===== config.mk =====
export PLATFORM = asap7
export DESIGN_NAME = tdm_demux_1_4_flat
export DESIGN_NICKNAME = d
export VERILOG_FILES = /design/src/rtl/tdm_demux_1_4_if.sv /design/src/rtl/tdm_demux_1_4.sv /design/src/flat_wrapper.sv
export SDC_FILE = /design/constraint.sdc
export NUM_CORES = 1
export LEC_CHECK = 0
export ABC_AREA = 1
export BUFFER_PORTS_ARGS = -buffer_cell BUFx2_ASAP7_75t_R
export CORE_MARGIN = 0.75
export CORE_UTILIZATION = 60
export CORNER = BC
export CTS_CLUSTER_DIAMETER = 15
export CTS_CLUSTER_SIZE = 28
export DETAILED_ROUTE_END_ITERATION = 12
export PLACE_DENSITY_LB_ADDON = 0.05
export SYNTH_ARGS = -nofsm -noshare
export SYNTH_HDL_FRONTEND = slang
export SYNTH_SLANG_ARGS = --single-unit

===== constraint.sdc =====
# times in ps, capacitances in fF
create_clock -name Clock_In -period 240 [get_ports Clock_In]
set_input_delay 36 -clock Clock_In [delete_from_list [all_inputs] [get_ports Clock_In]]
set_output_delay 36 -clock Clock_In [all_outputs]
set_load 1 [all_outputs]

===== src/rtl/tdm_demux_1_4_if.sv =====
// tdm_demux_1_4_if
// Purpose : groups the sample-stream inputs and the demultiplexed frame
//           outputs of tdm_demux_1_4 into one bundle.
// Ports   : master modport - drives Enable_In, Data_In, Valid_In and
//           Frame_Sync_In, and observes all outputs (testbench/upstream side)
//           slave modport  - the demux itself, which consumes the inputs and
//           drives Data_0_Out..Data_3_Out, Frame_Valid_Out, Channel_Out,
//           Locked_Out and Sync_Error_Out
interface tdm_demux_1_4_if #(
    parameter int DATA_WIDTH = 8
);
    logic                  Enable_In;
    logic [DATA_WIDTH-1:0] Data_In;
    logic                  Valid_In;
    logic                  Frame_Sync_In;
    logic [DATA_WIDTH-1:0] Data_0_Out;
    logic [DATA_WIDTH-1:0] Data_1_Out;
    logic [DATA_WIDTH-1:0] Data_2_Out;
    logic [DATA_WIDTH-1:0] Data_3_Out;
    logic                  Frame_Valid_Out;
    logic [1:0]            Channel_Out;
    logic                  Locked_Out;
    logic                  Sync_Error_Out;

    modport master (
        output Enable_In, Data_In, Valid_In, Frame_Sync_In,
        input  Data_0_Out, Data_1_Out, Data_2_Out, Data_3_Out,
        input  Frame_Valid_Out, Channel_Out, Locked_Out, Sync_Error_Out
    );

    modport slave (
        input  Enable_In, Data_In, Valid_In, Frame_Sync_In,
        output Data_0_Out, Data_1_Out, Data_2_Out, Data_3_Out,
        output Frame_Valid_Out, Channel_Out, Locked_Out, Sync_Error_Out
    );
endinterface


===== src/rtl/tdm_demux_1_4.sv =====
// tdm_demux_1_4
// Purpose : splits a serial time-division stream of four channels into four
//           registered per-channel outputs. A frame starts at a sample marked
//           by Frame_Sync_In; the four outputs load together when the
//           channel 3 sample arrives, so they never show a partial frame.
// Ports   : Clock_In  - single clock, rising edge
//           Reset_In  - synchronous, active-high reset
//           bus       - tdm_demux_1_4_if slave modport carrying the enable,
//                       sample stream, sync marker and all frame outputs
module tdm_demux_1_4 #(
    parameter int DATA_WIDTH = 8
) (
    input  logic           Clock_In,
    input  logic           Reset_In,
    tdm_demux_1_4_if.slave bus
);

    typedef enum logic {
        HUNT = 1'b0,
        RUN  = 1'b1
    } state_t;

    state_t                state_q, state_d;
    logic [1:0]            cnt_q, cnt_d;
    logic [DATA_WIDTH-1:0] stage_q [0:2];
    logic [DATA_WIDTH-1:0] stage_d [0:2];
    logic [DATA_WIDTH-1:0] out_q   [0:3];
    logic [DATA_WIDTH-1:0] out_d   [0:3];
    logic                  frame_valid_q, frame_valid_d;
    logic                  sync_error_q, sync_error_d;
    logic                  accept;

    assign accept = bus.Enable_In && bus.Valid_In;

    // State register. Reset wins over everything else, including enable.
    always_ff @(posedge Clock_In) begin
        if (Reset_In) begin
            state_q       <= HUNT;
            cnt_q         <= 2'd0;
            frame_valid_q <= 1'b0;
            sync_error_q  <= 1'b0;
            for (int i = 0; i < 3; i++) stage_q[i] <= '0;
            for (int i = 0; i < 4; i++) out_q[i]   <= '0;
        end else begin
            state_q       <= state_d;
            cnt_q         <= cnt_d;
            frame_valid_q <= frame_valid_d;
            sync_error_q  <= sync_error_d;
            stage_q       <= stage_d;
            out_q         <= out_d;
        end
    end

    // Next-state logic. Non-accepted cycles keep everything and let the
    // one-cycle pulses fall back to 0. A sync that arrives mid-frame restarts
    // the frame at channel 0; the old partial frame is simply overwritten
    // and the outputs keep the last complete frame.
    always_comb begin
        state_d       = state_q;
        cnt_d         = cnt_q;
        stage_d       = stage_q;
        out_d         = out_q;
        frame_valid_d = 1'b0;
        sync_error_d  = 1'b0;

        if (accept) begin
            case (state_q)
                HUNT: begin
                    if (bus.Frame_Sync_In) begin
                        stage_d[0] = bus.Data_In;
                        cnt_d      = 2'd1;
                        state_d    = RUN;
                    end
                end
                RUN: begin
                    if (bus.Frame_Sync_In && (cnt_q != 2'd0)) begin
                        stage_d[0]   = bus.Data_In;
                        cnt_d        = 2'd1;
                        sync_error_d = 1'b1;
                    end else begin
                        case (cnt_q)
                            2'd0: stage_d[0] = bus.Data_In;
                            2'd1: stage_d[1] = bus.Data_In;
                            2'd2: stage_d[2] = bus.Data_In;
                            default: begin
                                out_d[0]      = stage_q[0];
                                out_d[1]      = stage_q[1];
                                out_d[2]      = stage_q[2];
                                out_d[3]      = bus.Data_In;
                                frame_valid_d = 1'b1;
                            end
                        endcase
                        cnt_d = cnt_q + 2'd1;
                    end
                end
                default: state_d = HUNT;
            endcase
        end
    end

    assign bus.Data_0_Out      = out_q[0];
    assign bus.Data_1_Out      = out_q[1];
    assign bus.Data_2_Out      = out_q[2];
    assign bus.Data_3_Out      = out_q[3];
    assign bus.Frame_Valid_Out = frame_valid_q;
    assign bus.Sync_Error_Out  = sync_error_q;
    assign bus.Channel_Out     = cnt_q;
    assign bus.Locked_Out      = (state_q == RUN);

endmodule


===== src/flat_wrapper.sv =====
// flat-port wrapper written by rule: the top's interface ports become plain ports
module tdm_demux_1_4_flat 
#(
    parameter int DATA_WIDTH = 8
)
  (Clock_In, Reset_In, bus_Enable_In, bus_Data_In, bus_Valid_In, bus_Frame_Sync_In, bus_Data_0_Out, bus_Data_1_Out, bus_Data_2_Out, bus_Data_3_Out, bus_Frame_Valid_Out, bus_Channel_Out, bus_Locked_Out, bus_Sync_Error_Out);
  tdm_demux_1_4_if #(.DATA_WIDTH(DATA_WIDTH)) bus_i ();
  input  logic Clock_In;
  input  logic Reset_In;
  input wire logic [$bits(bus_i.Enable_In)-1:0] bus_Enable_In;
  input wire logic [$bits(bus_i.Data_In)-1:0] bus_Data_In;
  input wire logic [$bits(bus_i.Valid_In)-1:0] bus_Valid_In;
  input wire logic [$bits(bus_i.Frame_Sync_In)-1:0] bus_Frame_Sync_In;
  output wire logic [$bits(bus_i.Data_0_Out)-1:0] bus_Data_0_Out;
  output wire logic [$bits(bus_i.Data_1_Out)-1:0] bus_Data_1_Out;
  output wire logic [$bits(bus_i.Data_2_Out)-1:0] bus_Data_2_Out;
  output wire logic [$bits(bus_i.Data_3_Out)-1:0] bus_Data_3_Out;
  output wire logic [$bits(bus_i.Frame_Valid_Out)-1:0] bus_Frame_Valid_Out;
  output wire logic [$bits(bus_i.Channel_Out)-1:0] bus_Channel_Out;
  output wire logic [$bits(bus_i.Locked_Out)-1:0] bus_Locked_Out;
  output wire logic [$bits(bus_i.Sync_Error_Out)-1:0] bus_Sync_Error_Out;
  assign bus_i.Enable_In = bus_Enable_In;
  assign bus_i.Data_In = bus_Data_In;
  assign bus_i.Valid_In = bus_Valid_In;
  assign bus_i.Frame_Sync_In = bus_Frame_Sync_In;
  assign bus_Data_0_Out = bus_i.Data_0_Out;
  assign bus_Data_1_Out = bus_i.Data_1_Out;
  assign bus_Data_2_Out = bus_i.Data_2_Out;
  assign bus_Data_3_Out = bus_i.Data_3_Out;
  assign bus_Frame_Valid_Out = bus_i.Frame_Valid_Out;
  assign bus_Channel_Out = bus_i.Channel_Out;
  assign bus_Locked_Out = bus_i.Locked_Out;
  assign bus_Sync_Error_Out = bus_i.Sync_Error_Out;
  tdm_demux_1_4 #(.DATA_WIDTH(DATA_WIDTH)) u_core (.Clock_In(Clock_In), .Reset_In(Reset_In), .bus(bus_i));
endmodule

==> results.sh, run 1 <==
export IMPL_status="finished clean"
export IMPL_maxSlewHeadroom=0.654
export IMPL_grt_max_degree=29
export IMPL_grt_pass1_vias=2670
export IMPL_wl_per_cell_um=1.49
export IMPL_worstReg2RegStart="u_core.bus.Channel_Out[1]"
export IMPL_syn_area_sq_um=47.3
export IMPL_ys_async_sr_fraction=0
export IMPL_slew_violations=0
export IMPL_syn_inst=344
export IMPL_first_pass_iters=2
export IMPL_min_period_over_period=0.793
export IMPL_critPathTopFamily="simple AND/OR/NAND/NOR gates"
export IMPL_hp_class="input port to flop"
export IMPL_clk_latency_ps=45
export IMPL_whs_ps=13.3
export IMPL_hold_buffers=0
export IMPL_peakVddDrop_mv=5.53
export IMPL_drc=0
export IMPL_fin_skew_ps=4.35
export IMPL_hold_viol_final=0
export IMPL_overflow=0
export IMPL_crit_required_ps=276
export IMPL_crit_arrival_ps=227
export IMPL_ys_seq_elements=61
export IMPL_synthesis_nets=357
export IMPL_cp_common_cell="NOR2x2"
export IMPL_finalSetupViolCount=0
export IMPL_vias=2681
export IMPL_fin_setup_tns_ps=0
export IMPL_portBuffers=49
export IMPL_synth_ff_type="DFFHQNx1"
export IMPL_yosys_warnings=1
export IMPL_wl_m2_um=265
export IMPL_critical_path_class="flop to flop"
export IMPL_vias_per_cell=5.88
export IMPL_ios=50
export IMPL_nNetsFinal=400
export IMPL_core_area_sq_um=76.5
export IMPL_tightest_slew_ps=111
export IMPL_cap_violations=0
export IMPL_numCtsBuffers=9
export IMPL_fp_dieH_um=10.4
export IMPL_r2r_end="u_core.bus.Data_2_Out[5]"
export IMPL_timing_fmax_mhz=5250
export IMPL_grt_pass1_wl_um=1190
export IMPL_endpoint="u_core.bus.Data_2_Out[5]"
export IMPL_ant_nets=0
export IMPL_m3_length_um=338
export IMPL_timing_critical_path_depth=5
export IMPL_post_cts_setup_buffers=0
export IMPL_wirelength_um=678
export IMPL_dr_first_iter_drc_count=36
export IMPL_design_die_area_sq_um=108
export IMPL_synthToLayoutAreaGrowth_pct=12.1
export IMPL_crit_buf_inv=1
export IMPL_reg2reg_slack_ps=50
export IMPL_rsz0062_at_grt="no"
export IMPL_cpPeakStageDelay_ps=61
export IMPL_slowest_stage="DFFHQNx1"
export IMPL_crit_chain="NOR2x2 > NAND3x2 > BUFx6f > OAI21x1 > NOR2x2"
export IMPL_clock_sinks=61
export IMPL_drive_gt1_frac=0.380
export IMPL_ys_seq_area_frac=0.376
export IMPL_cts_root_buf="BUFx2"
export IMPL_cts_resized=0
export IMPL_cts_buffer_depth=2
export IMPL_dr_wl_m4_um=41
export IMPL_power_density_mw_per_mm2=15300
export IMPL_initial_utilization=0.618
export IMPL_synth_avg_cell_area_sq_um=0.137
export IMPL_cts_tree="built"
export IMPL_rr_worst_depth=5
export IMPL_critPathLaunch="u_core.bus.Channel_Out[1]"
export IMPL_num_rows=32
export IMPL_place_congestion=0.521
export IMPL_layout_min_cycle_time_ps=190
export IMPL_ys_types=25
export IMPL_cp_start_kind="flop"
export IMPL_critPathCaptureType="flop"
export IMPL_grt_use_total=0.0854
export IMPL_die_width_um=10.4
export IMPL_place_hpwl_um=495
export IMPL_leakage_nw=33.0
export IMPL_n_antenna_cell=0
export IMPL_h_tree_depth=3
export IMPL_path_clk_slew_ps=23
export IMPL_cp_max_fo=23
worst min-delay path by stage:
stage	to	cells after the start	slack, ps	from
global route	u_core.bus.Data_3_Out[7]	3	11	bus_Data_In[7]
floorplan	u_core.stage_q[0]	3	44	u_core.stage_q[0]
CTS	u_core.bus.Data_3_Out[7]	3	12	bus_Data_In[7]
detailed placement	u_core.stage_q[12]	3	45	u_core.stage_q[12]
global placement	u_core.stage_q[4]	3	45	u_core.stage_q[4]
finish	u_core.bus.Data_3_Out[7]	3	13	bus_Data_In[7]
routing by layer:
metal,GRT usage,vias up,part of all wire
M7,0,-,0
M1,-,1143,-
M5,0.0384,0,0.047
M3,0.169,95,0.50
M4,0.0223,41,0.060
M2,0.187,1402,0.39
M6,0,0,0
flip-flops by register name, indices dropped and copies added (netlist names):
signal and cells:
u_core.bus.Data_0_Out 8, u_core.bus.Frame_Valid_Out 1, u_core.stage_q 24, u_core.bus.Data_2_Out 8
u_core.bus.Locked_Out 1, u_core.bus.Channel_Out 2, u_core.bus.Data_3_Out 8, u_core.bus.Data_1_Out 8
u_core.bus.Sync_Error_Out 1
synthesized netlist by cell type (2+ instances only):
cell type   n  area share
DFFHQNx1   61        0.38
INVx1      60       0.056
OAI21x1    55        0.14
NOR2x2     33        0.10
AND2x2     25       0.046
AOI21x1    25       0.062
NAND3x1    25       0.085
BUFx2      12       0.019
NOR2x1      9       0.017
AND2x4      7       0.022
BUFx6f      7       0.022
NAND2x1     5      0.0093
INVx3       3      0.0046
NAND2x2     3      0.0093
BUFx4       2      0.0043
INVx2       2      0.0025
OA21x2      2      0.0043
cell families (layout without fill, tap and decap cells):
kind of cell,after synthesis,after routing,synth area share
flops,61,61,0.376
compound gates,84,84,0.207
simple gates,109,109,0.298
buf+inv,90,138,0.119
per-stage QoR:
stage | setup WS (ps) | instance area [sq um] | power (W) | util | std cells
3_5_place_dp | 51.9 | 50.9 | 0.000472 | 0.665 | 440
3_3_place_gp | 52.9 | 50.9 | 0.000472 | 0.665 | 440
5_1_grt | 43.3 | 53.0 | 0.000830 | 0.692 | 456
2_1_floorplan | 77.3 | 47.3 | 0.000465 | - | 344
6_report | 49.6 | 53.0 | 0.000813 | 0.692 | 456
4_1_cts | 52.4 | 53.0 | 0.000817 | 0.692 | 456
worst register-to-register path, stage by stage, from the launching register on:
cell,delay (ps)
DFFHQNx1,61
NOR2x2,23
NAND3x2,37
BUFx6f,33
OAI21x1,20
NOR2x2,8
cell usage in the layout (no fill, tap or decap):
master | synthesis | routed
AND2x2 | 25 | 25
AND2x4 | 7 | 7
AND4x1 | 1 | 1
AO21x1 | 1 | 1
AOI211x1 | 1 | 1
AOI21x1 | 25 | 25
BUFx12 | 0 | 3
BUFx2 | 12 | 59
BUFx24 | 0 | 1
BUFx3 | 1 | 5
BUFx4f | 1 | 2
BUFx6f | 7 | 2
DFFHQNx1 | 61 | 61
INVx1 | 60 | 60
INVx2 | 2 | 2
INVx3 | 3 | 3
INVx4 | 1 | 1
NAND2x1 | 5 | 5
NAND2x2 | 3 | 3
NAND3x1 | 25 | 25
NAND3x2 | 1 | 1
NOR2x1 | 9 | 9
NOR2x2 | 33 | 33
OA21x2 | 2 | 2
OAI21x1 | 55 | 55
report_power, final:
group	switching (W)	total (W)	internal, W
Clock	0.000143	0.000356	0.000214
Combinational	0.0000513	0.0000692	0.0000179
Sequential	0.00000268	0.000387	0.000384
Total	0.000197	0.000813	0.000616
area by class of cell:
type,instances,area (sq um)
well taps,64,1.87
clock buffers,16,2.10
inverters,66,3.05
repair buffers,56,4.30
multi-input cells,193,23.9
fillers,413,23.5
flip-flops and latches,61,17.8
Note: power is estimated with default switching activity, not from simulation.
==> inputs of run 2 (changes only) <==
--- a/config.mk
+++ b/config.mk
@@ -5,10 +5,10 @@
 export SDC_FILE = /design/constraint.sdc
 export NUM_CORES = 1
 export LEC_CHECK = 0
-export ABC_AREA = 1
+export ABC_AREA = 0
 export BUFFER_PORTS_ARGS = -buffer_cell BUFx2_ASAP7_75t_R
 export CORE_MARGIN = 0.75
-export CORE_UTILIZATION = 60
+export CORE_UTILIZATION = 58
 export CORNER = BC
 export CTS_CLUSTER_DIAMETER = 15
 export CTS_CLUSTER_SIZE = 28
==> constraint.sdc (replaced) <==
# times in ps, capacitances in fF
create_clock -name Clock_In -period 194 [get_ports Clock_In]
set_input_delay 29.1 -clock Clock_In [delete_from_list [all_inputs] [get_ports Clock_In]]
set_output_delay 29.1 -clock Clock_In [all_outputs]
set_load 1 [all_outputs]
==> run 2 against run 1 <==
Against the previous run: sequential share of layout area is 2.2 points higher; synthesized cell count down 2.3%; non-clock buffer count up 7; critical path type is now flop to primary output; clock power is 19% lower; final cell count down 4.2%; register-to-register slack lost 34 ps; die area decreased by 0.88%.
==> results.sh, run 2 <==
export IMPL_fp_dieH_um=10.3
export IMPL_synth_ff_type="DFFHQNx1"
export IMPL_m3_length_um=397
export IMPL_leakage_nw=30.9
export IMPL_place_congestion=0.562
export IMPL_synth_xor_area_frac=0
export IMPL_drc=0
export IMPL_finalSetupViolCount=0
export IMPL_p_switching_w=0.000227
export IMPL_min_period_over_period=0.943
export IMPL_synth_avg_cell_area_sq_um=0.135
export IMPL_yosysTopAreaCell="DFFHQNx1"
export IMPL_design_die_area_sq_um=107
export IMPL_timing_fmax_mhz=5460
export IMPL_synthSimpleGateAreaFrac=0.226
export IMPL_largest_reg_flops=24
export IMPL_largest_register="u_core.stage_q"
export IMPL_fin_setup_tns_ps=0
export IMPL_ant_nets=0
export IMPL_synth_top_area_frac=0.393
export IMPL_num_rows=32
export IMPL_vias_per_cell=7.48
export IMPL_power_w=0.000858
export IMPL_core_area_sq_um=76.0
export IMPL_p_clk_frac=0.339
export IMPL_portBuffers=49
export IMPL_dr_wl_m4_um=93
export IMPL_synth_comb_area_leader="compound AO/OA/AOI/OAI gates"
export IMPL_hold_viol_final=0
export IMPL_nNetsFinal=384
export IMPL_h_tree_depth=3
export IMPL_overflow=0
export IMPL_fin_area_sq_um=49.7
export IMPL_status="finished clean"
export IMPL_fin_skew_ps=3.47
export IMPL_vias=3267
export IMPL_ys_types=25
export IMPL_die_width_um=10.3
export IMPL_wl_per_cell_um=2.05
export IMPL_place_hpwl_um=578
export IMPL_critPathCaptureType="primary output"
export IMPL_cap_violations=0
export IMPL_grt_use_total=0.104
export IMPL_drive_gt1_frac=0.410
export IMPL_synthTopCellsByArea="DFFHQNx1 39%, OA211x2 13%, OR4x1 7.2%, INVx1 5.9%, AO211x2 4.1%"
export IMPL_cts_buffer_depth=2
export IMPL_whs_ps=14.7
export IMPL_cts_root_buf="BUFx2"
export IMPL_layout_min_cycle_time_ps=183
export IMPL_numCtsBuffers=9
export IMPL_grt_pass1_vias=2973
export IMPL_p_seq_frac=0.569
export IMPL_slew_violations=0
export IMPL_ys_seq_elements=61
export IMPL_syn_inst=336
export IMPL_maxSlewHeadroom=0.694
export IMPL_ios=50
export IMPL_cts_tree="built"
export IMPL_synth_compound_area_frac=0.242
export IMPL_grt_max_degree=69
export IMPL_clock_sinks=61
export IMPL_syn_area_sq_um=45.2
export IMPL_comb_power_share=0.093
export IMPL_n_antenna_cell=0
export IMPL_hold_buffers=0
export IMPL_crit_arrival_ps=154
export IMPL_power_density_mw_per_mm2=17200
export IMPL_initial_utilization=0.595
export IMPL_synth_top_cells_by_count="61 x DFFHQNx1, 61 x INVx1, 49 x OA211x2"
export IMPL_wl_m2_um=384
export IMPL_rsz0062_at_grt="no"
export IMPL_first_pass_iters=4
export IMPL_yosys_warnings=1
export IMPL_tightest_slew_ps=98.0
export IMPL_cp_max_fo=10
export IMPL_most_common_layout_cells="60 x INVx1, 60 x DFFHQNx1, 58 x BUFx2, 49 x OA211x2, 32 x OR4x1"
export IMPL_path_clk_slew_ps=22
export IMPL_hp_class="input port to flop"
export IMPL_peakVddDrop_mv=3.73
export IMPL_placed_area_sq_um=48.4
export IMPL_ys_async_sr_fraction=0
export IMPL_internal_power_w=0.000630
export IMPL_wirelength_um=895
export IMPL_dr_first_iter_drc_count=121
export IMPL_ys_seq_area_frac=0.393
export IMPL_synth_adder_area_share=0
export IMPL_synthToLayoutAreaGrowth_pct=9.96
export IMPL_crit_required_ps=165
export IMPL_place_inst=423
export IMPL_netSwitchingFraction=0.265
export IMPL_cp_start_kind="flop"
export IMPL_instances_no_fill=437
export IMPL_synthesis_nets=349
export IMPL_clk_latency_ps=45
export IMPL_grt_pass1_wl_um=1440
export IMPL_critical_path_class="flop to primary output"
==> run 2: timing repair <==
item	CTS	global route
gates resized for setup	2	0
setup buffers	1	0
endpoints found under the setup margin	1	0
==> run 2: path summary, 6_finish.rpt <==
path,startpoint,to,slack [ps],depth (start not counted)
max,u_core.bus.Channel_Out[0],bus_Channel_Out[0],11,3
max reg2reg,u_core.bus.Channel_Out[0],u_core.bus.Data_2_Out[1],16,4
min,bus_Data_In[5],u_core.stage_q[21],15,3
min reg2reg,u_core.stage_q[0],u_core.stage_q[0],52,2
==> run 2: cell families after synthesis <==
group | count (synthesis)
buffers and inverters | 102
and+or+nand+nor | 96
DFF | 61
AOI/OAI and AO/OA | 77
==> run 2: through the flow <==
| step | worst slack [ps] | util |
|---|---|---|
| after detailed placement | 19.7 | 0.637 |
| after floorplan | 34.6 | - |
| after global routing | 5.58 | 0.654 |
| final | 11.0 | 0.654 |
| after global placement | 20.8 | 0.637 |
| after CTS | 12.1 | 0.654 |
==> run 2: power by group through the flow <==
stage	clock network [W]	logic (W)	registers, W
3_5_place_dp	0	0.0000775	0.000507
3_3_place_gp	0	0.0000771	0.000507
2_1_floorplan	0	0.0000687	0.000505
5_1_grt	0.000303	0.0000827	0.000488
4_1_cts	0.000292	0.0000791	0.000488
6_report	0.000290	0.0000795	0.000488
==> run 2: worst max-delay path, stage by stage (launching register included) <==
cell	delay, ps
DFFHQNx2	46
INVx2	16
BUFx3	26
BUFx2	18
==> run 2: cell type report <==
| type | count | area [sq um] |
|---|---|---|
| timing repair buffer | 63 | 4.91 |
| tap | 64 | 1.87 |
| multi-input combinational | 173 | 21.2 |
| clock buffer | 12 | 1.12 |
| inverter | 63 | 2.80 |
| fill | 415 | 26.3 |
| clock inverter | 1 | 0.0729 |
| sequential | 61 | 17.8 |
==> run 2: layer usage <==
metal  track usage  part of all wire  up-vias
M4          0.0330              0.10       37
M7               0                 0        -
M1               -                 -     1282
M2           0.258              0.43     1737
M5          0.0328             0.022        0
M6               0                 0        0
M3           0.183              0.44      211
==> inputs of run 3 (changes only) <==
--- a/config.mk
+++ b/config.mk
@@ -7,7 +7,7 @@
 export LEC_CHECK = 0
 export ABC_AREA = 0
 export BUFFER_PORTS_ARGS = -buffer_cell BUFx2_ASAP7_75t_R
-export CORE_MARGIN = 0.75
+export CORE_MARGIN = 1.5
 export CORE_UTILIZATION = 58
 export CORNER = BC
 export CTS_CLUSTER_DIAMETER = 15
==> run 3 against run 2 <==
Against the previous run: first-iteration DRC count up 6.6%; critical endpoint unchanged; die area increased by 31%; non-clock buffer count fell by 1; largest cell class unchanged; worst hold slack lost 1.6 ps.
==> results.sh, run 3 (same netlist as run 2, synthesis figures left out) <==
export IMPL_crit_chain="INVx1 > BUFx3 > BUFx2"
export IMPL_critPathTopFamily="flip-flops"
export IMPL_grt_use_total=0.0843
export IMPL_layout_min_cycle_time_ps=186
export IMPL_layout_setup_ws_ps=7.98
export IMPL_place_congestion=0.540
export IMPL_dr_wl_m4_um=102
export IMPL_cp_start_kind="flop"
export IMPL_ant_nets=0
export IMPL_wl_m2_um=387
export IMPL_clock_sinks=61
export IMPL_cts_buffer_depth=2
export IMPL_largest_reg_flops=24
export IMPL_grt_pass1_wl_um=1520
export IMPL_whs_ps=13.1
export IMPL_cts_root_buf="BUFx2"
export IMPL_cp_max_fo=9
export IMPL_place_hpwl_um=626
export IMPL_first_pass_iters=4
export IMPL_fin_skew_ps=4.21
export IMPL_nNetsFinal=383
export IMPL_h_tree_depth=3
export IMPL_num_rows=32
export IMPL_fp_dieH_um=11.8
export IMPL_overflow=0
export IMPL_slew_violations=0
export IMPL_p_seq_frac=0.475
export IMPL_die_width_um=11.8
export IMPL_critical_path_class="flop to primary output"
export IMPL_vias=3327
export IMPL_synthToLayoutAreaGrowth_pct=11.9
export IMPL_maxSlewHeadroom=0.728
export IMPL_vias_per_cell=7.58
export IMPL_dr_first_iter_drc_count=129
export IMPL_drc=0
export IMPL_dp_slack_ps=19.1
export IMPL_final_common_cell="INVx1"
export IMPL_min_period_over_period=0.959
export IMPL_path_clk_slew_ps=25
export IMPL_final_core_util=0.666
export IMPL_peakVddDrop_mv=5.23
export IMPL_most_common_layout_cells="61 x INVx1, 60 x BUFx2, 60 x DFFHQNx1, 49 x OA211x2, 32 x OR4x1"
export IMPL_internal_power_w=0.000787
export IMPL_finalSetupViolCount=0
export IMPL_crit_required_ps=165
export IMPL_slowest_stage="DFFHQNx2"
export IMPL_fin_area_sq_um=50.6
export IMPL_grt_pass1_vias=2991
export IMPL_grt_max_degree=69
export IMPL_power_density_mw_per_mm2=20300
export IMPL_cts_tree="built"
export IMPL_multi_input_area_sq_um=21.2
export IMPL_m3_length_um=428
export IMPL_num_fill_cells=408
export IMPL_comb_power_share=0.076
export IMPL_p_clk_frac=0.449
export IMPL_design_die_area_sq_um=140
export IMPL_portBuffers=49
export IMPL_hp_class="input port to flop"
export IMPL_rsz0062_at_grt="no"
export IMPL_placed_area_sq_um=48.4
export IMPL_critPathCaptureType="primary output"
export IMPL_drive_gt1_frac=0.411
export IMPL_clk_latency_ps=46
export IMPL_wirelength_um=961
export IMPL_seqCellArea_sq_um=17.8
export IMPL_wl_per_cell_um=2.19
export IMPL_initial_utilization=0.595
export IMPL_ios=50
export IMPL_status="finished clean"
export IMPL_hold_viol_final=0
export IMPL_fin_setup_tns_ps=0
export IMPL_numCtsBuffers=9
export IMPL_cpPeakStageDelay_ps=55
export IMPL_n_antenna_cell=0
export IMPL_p_switching_w=0.000240
export IMPL_core_area_sq_um=76.0
export IMPL_cap_violations=0
export IMPL_leakage_nw=31.8
export IMPL_timing_fmax_mhz=5380
export IMPL_tightest_slew_ps=86.9
export IMPL_crit_arrival_ps=157
export IMPL_largest_register="u_core.stage_q"
export IMPL_crit_buf_inv=3
export IMPL_netSwitchingFraction=0.234
==> run 3: cell count changes in the layout (fill, tap and decap cells not counted), sizes merged <==
cell  previous run  this run
BUF             75        78
INV             64        63
==> run 3: final timing paths <==
kind                                                 from            endpoint  cells after the start  slack (ps)
worst min-delay path                       bus_Data_In[5]  u_core.stage_q[21]                      3          13
worst min register to register         u_core.stage_q[13]  u_core.stage_q[13]                      2          52
worst max register to register      u_core.bus.Locked_Out   u_core.stage_q[7]                      3          18
worst max-delay path            u_core.bus.Channel_Out[0]  bus_Channel_Out[0]                      3           8
==> run 3: per-stage QoR <==
stage                     total power (W)  std cells
after detailed placement         0.000585        423
final                             0.00103        439
after global routing              0.00105        439
after global placement           0.000585        423
after floorplan                  0.000573        336
after CTS                         0.00103        439
==> run 3: power by group through the flow <==
stage	combinational (W)	sequential (W)	clock [W]
after floorplan	0.0000687	0.000505	0
after global placement	0.0000775	0.000507	0
after detailed placement	0.0000778	0.000507	0
after CTS	0.0000780	0.000488	0.000462
after global routing	0.0000816	0.000489	0.000477
final	0.0000783	0.000488	0.000461
==> run 3: cell type report <==
cell class / count / share of cell area
Clock buffer: 16 / 0.0429
Inverter: 63 / 0.0550
Tap cell: 64 / 0.0369
Sequential cell: 61 / 0.352
Timing Repair Buffer: 62 / 0.0953
Multi-Input combinational cell: 173 / 0.418
==> run 3: what timing repair did <==
item | in CTS | in global routing
endpoints found under the setup margin | 0 | 1
resized for setup | 0 | 1
hold buffers | 0 | 0
setup buffers | 0 | 0
==> run 3: worst min-delay path, stage by stage <==
cell	delay [ps]
BUFx2	14
AND3x1	13
AO211x2	16
==> run 3: layer usage <==
metal	global-route usage	share of wire
M2	0.203	0.40
M5	0.0343	0.044
M7	0	0
M4	0.0318	0.11
M6	0	0
M3	0.147	0.45
